$ cat config.mk
export PLATFORM = asap7
export DESIGN_NAME = serial_sub
export DESIGN_NICKNAME = d
export VERILOG_FILES = /design/src/rtl/serial_sub_pkg.sv /design/src/rtl/serial_sub_half_sub.sv /design/src/rtl/serial_sub.sv
export SDC_FILE = /design/constraint.sdc
export NUM_CORES = 1
export LEC_CHECK = 0
export ABC_AREA = 1
export BUFFER_PORTS_ARGS = -buffer_cell BUFx2_ASAP7_75t_R
export CAP_MARGIN = 20
export CORE_AREA = 1.5 1.5 8.5 8.7
export CORNER = TC
export DETAILED_ROUTE_END_ITERATION = 16
export DIE_AREA = 0 0 10 10.2
export PLACE_DENSITY = 0.85
export REMOVE_ABC_BUFFERS = 1
export SLEW_MARGIN = 20
export SYNTH_ARGS = -nofsm -noshare
export SYNTH_HDL_FRONTEND = slang
export SYNTH_HIERARCHICAL = 1
export SYNTH_MINIMUM_KEEP_SIZE = 0
export SYNTH_SLANG_ARGS = --single-unit
export TNS_END_PERCENT = 5
$ cat constraint.sdc
# times in ps, capacitances in fF
create_clock -name clk -period 460 [get_ports clk]
set_clock_uncertainty 20 [all_clocks]
set_input_delay 92 -clock clk [delete_from_list [all_inputs] [get_ports clk]]
set_output_delay 92 -clock clk [all_outputs]
set_load 2 [all_outputs]
$ cat src/rtl/serial_sub_pkg.sv
// Shared definitions for the bit-serial subtractor: FSM state encoding and default width.
package serial_sub_pkg;

  localparam int unsigned SERIAL_SUB_DEFAULT_WIDTH = 8;

  typedef enum logic [1:0] {
    ST_IDLE = 2'd0,
    ST_RUN  = 2'd1,
    ST_DONE = 2'd2
  } state_e;

endpackage

$ cat src/rtl/serial_sub_half_sub.sv
// Combinational half subtractor; two instances plus an OR form a full-subtractor cell.
module half_sub (
  input  logic a,
  input  logic b,
  output logic diff,
  output logic borrow
);

  assign diff   = a ^ b;
  assign borrow = ~a & b;

endmodule

$ cat src/rtl/serial_sub.sv
// Bit-serial A - B, LSB first, one bit per clock, with a start/busy/done handshake.
module serial_sub
  import serial_sub_pkg::*;
#(
  parameter int unsigned WIDTH = SERIAL_SUB_DEFAULT_WIDTH
) (
  input  logic             clk,
  input  logic             rst,
  input  logic             start,
  input  logic [WIDTH-1:0] a,
  input  logic [WIDTH-1:0] b,
  output logic             busy,
  output logic             done,
  output logic [WIDTH-1:0] diff,
  output logic             borrow
);

  localparam int unsigned   CW   = $clog2(WIDTH + 1);
  localparam logic [CW-1:0] LAST = CW'(WIDTH - 1);

  state_e           state_q;
  logic [WIDTH-1:0] a_q, b_q, wdiff_q, wdiff_d, diff_q;
  logic [CW-1:0]    cnt_q;
  logic             bin_q, busy_q, done_q, borrow_q;
  logic             hd0, hb0, d_bit, hb1, bout;

  half_sub u_hs_ab (
    .a      (a_q[0]),
    .b      (b_q[0]),
    .diff   (hd0),
    .borrow (hb0)
  );

  half_sub u_hs_bin (
    .a      (hd0),
    .b      (bin_q),
    .diff   (d_bit),
    .borrow (hb1)
  );

  assign bout = hb0 | hb1;

  // Shift-then-overwrite keeps this valid for WIDTH == 1 without a slice.
  always_comb begin
    wdiff_d            = wdiff_q >> 1;
    wdiff_d[WIDTH-1]   = d_bit;
  end

  always_ff @(posedge clk) begin
    if (rst) begin
      state_q  <= ST_IDLE;
      a_q      <= '0;
      b_q      <= '0;
      wdiff_q  <= '0;
      diff_q   <= '0;
      cnt_q    <= '0;
      bin_q    <= 1'b0;
      busy_q   <= 1'b0;
      done_q   <= 1'b0;
      borrow_q <= 1'b0;
    end else begin
      case (state_q)
        // DONE accepts start exactly like IDLE, giving back-to-back operation.
        ST_IDLE, ST_DONE: begin
          done_q <= 1'b0;
          if (start) begin
            a_q     <= a;
            b_q     <= b;
            wdiff_q <= '0;
            cnt_q   <= '0;
            bin_q   <= 1'b0;
            busy_q  <= 1'b1;
            state_q <= ST_RUN;
          end else begin
            state_q <= ST_IDLE;
          end
        end
        ST_RUN: begin
          a_q     <= a_q >> 1;
          b_q     <= b_q >> 1;
          wdiff_q <= wdiff_d;
          bin_q   <= bout;
          cnt_q   <= cnt_q + CW'(1);
          if (cnt_q == LAST) begin
            diff_q   <= wdiff_d;
            borrow_q <= bout;
            busy_q   <= 1'b0;
            done_q   <= 1'b1;
            state_q  <= ST_DONE;
          end
        end
        default: state_q <= ST_IDLE;
      endcase
    end
  end

  assign busy   = busy_q;
  assign done   = done_q;
  assign diff   = diff_q;
  assign borrow = borrow_q;

endmodule
==> metrics.txt <==
clock buffer depth 2; cell area after synthesis 29.4 µm²; CP Capture Type flop; peak supply drop about 1400 µV; Final Wtd Congestion 0.494; detailed-route via count 1786; Rel. slew slack 51.7%; Clock Tree Root BUFx2; PortBufs 29; power density cells 5940 nW/µm²; Fin. Hold Viols 0; Gate Count Post-Synth 223; final period utilization 68.3%; Core Rows 26; cts-stage hold buffer count 0; Via density between 5 and 6; die area 102 µm²; yosys warns 34; crit path max fanout 36; Leakage 26.1 nW; sequential area share after synthesis 40.6%; Total Routing Usage GR 5.38%; outcome complete, no violations; post_cts resized 0; Final Setup Violations 0; Post-CTS Setup Inserts 0; IO Pins 30; total power 194 µW; final setup TNS 0 ps; Ant. Diodes 0; post-synthesis compound-gate area fraction 27.8%; die span in y just over 10 µm; antenna viol nets, final 0; max-cap violations 0; Worst-path clk slew 36 ps; Remaining DRCs 0; RSZ-0062 raised after global routing false; drt wl/cell between 1 and 1.5 µm; most frequent cells in the layout INVx1 (45), DFFHQNx1 (41), BUFx2 (35), AOI21x1 (24); ratio of cells with drive above 1 in the final layout 19.8%; Max Transition Viols Final 0; post-synthesis simple-gate area fraction between 20% and 30%; largest family of logic cells by synthesized area compound AO/OA/AOI/OAI gates; CTS buffer count 5; Post-DP HPWL 300 µm; DR pass1 iterations 3; Detailed Route WL 417 µm; fmax between 3 and 4 GHz; DRT iter0 DRCs 65; adder-cell share of the synthesized area 0%; fillers 262; Syn Area/Cell 0.132 µm²; crit start category flop; Area Growth Syn to Fin 11.1%; xor-xnor portion of the synthesized cell area 1.19%; minimum clock period 314 ps; TritonCTS clock tree built; largest net degree at the start of global routing 37; min-delay worst type primary input to flop; # clock sinks just over 40; gr ovfl total 0; final core utilization 66.9%; library cells used by synthesis 21; Die Wd roughly 10 µm; Starting Density between 60% and 70%; Worst EP arrival between 300 and 400 ps; #FFs+latches synth 41; Worst Path Required 482 ps; vias in the first global route ~1700; most common cell after layout, fill and taps aside INVx1; nets@finish roughly 270; measured slew at the worst slew-check pin 154 ps; worst skew pair latency 53 ps; Crit Path Category flop to flop; Core Box Area 48.9 µm²; global-route wire length before repair 710 µm; H-tree levels 2
-- Yosys cell counts, drive strengths merged --
| cell type | instances | area [µm²] |
|---|---|---|
| INV | 45 | 1.97 |
| DFFHQN | 41 | 12.0 |
| AOI21 | 24 | 2.80 |
| AOI22 | 21 | 3.06 |
| NAND2 | 21 | 1.84 |
| NOR2 | 16 | 1.52 |
| BUF | 13 | 1.08 |
| OAI21 | 11 | 1.28 |
| NAND3 | 10 | 1.60 |
| AND3 | 6 | 0.525 |
| OA21 | 6 | 0.612 |
| AND2 | 2 | 0.233 |
| AOI211 | 2 | 0.350 |
| XOR2 | 2 | 0.350 |
| AO21 | 1 | 0.0875 |
| OR2 | 1 | 0.0875 |
| OR3 | 1 | 0.0875 |
-- critical path, cell delays in order (launching register included) --
cell and delay [ps]:
DFFHQNx1 87, NOR2x2 28, BUFx3 60, NAND2x1 50, OAI21x1 22, AOI21x1 16
-- state kept, by name, indices dropped and copies added, names as in the netlist, 2 cells and up --
register	cells
a_q	8
b_q	8
diff	8
wdiff_q	7
cnt_q	4
state_q	2
-- layer usage --
| metal | wire length, µm | vias to the layer above | global-route usage, % |
|---|---|---|---|
| M1 | - | 761 | - |
| M2 | 172 | 940 | 11.3 |
| M3 | 198 | 65 | 10.5 |
| M4 | 30 | 20 | 1.95 |
| M5 | 16 | 0 | 2.46 |
| M6 | 0 | 0 | 0 |
| M7 | 0 | - | 0 |
-- through the flow --
stage               setup WS [ps]  area, µm²  cells  hold slack (ps)
floorplan                     115       28.4    210             35.5
global placement              159       32.2    293             37.4
detailed placement            159       32.2    293             38.1
CTS                           159       32.7    300             33.8
global route                  148       32.7    300             31.6
finish                        146       32.7    300             35.0
-- power by group --
group          total [mW]  internal (mW)  switching [mW]
registers           0.112          0.110         0.00181
clock network      0.0495         0.0172          0.0323
logic              0.0332         0.0107          0.0225
-- logic make-up (layout without fill, tap and decap cells) --
group                     after synthesis  in the layout
xor gates and xnor gates                2              2
DFF                                    41             41
buffers and inverters                  58             83
AOI/OAI and AO/OA                      65             65
and+or+nand+nor                        57             57
-- final cells by class --
cell class | instances | area (µm²) | area share, %
sequential | 41 | 12.0 | 36.5
clock buffer | 7 | 0.554 | 1.69
multi-input combinational | 124 | 14.4 | 44.1
tap | 52 | 1.52 | 4.63
timing repair buffer | 31 | 2.29 | 7.00
inverter | 45 | 1.97 | 6.02
-- final timing paths --
check | from | endpoint | slack, ps | depth (start not counted)
worst max-delay path | state_q[0] | cnt_q[2] | 146 | 5
worst min register to register | cnt_q[3] | cnt_q[3] | 38 | 1
worst max register to register | state_q[0] | cnt_q[2] | 146 | 5
worst min-delay path | a[4] | a_q[4] | 35 | 3
No activity file was read; power rests on OpenSTA's default activity.
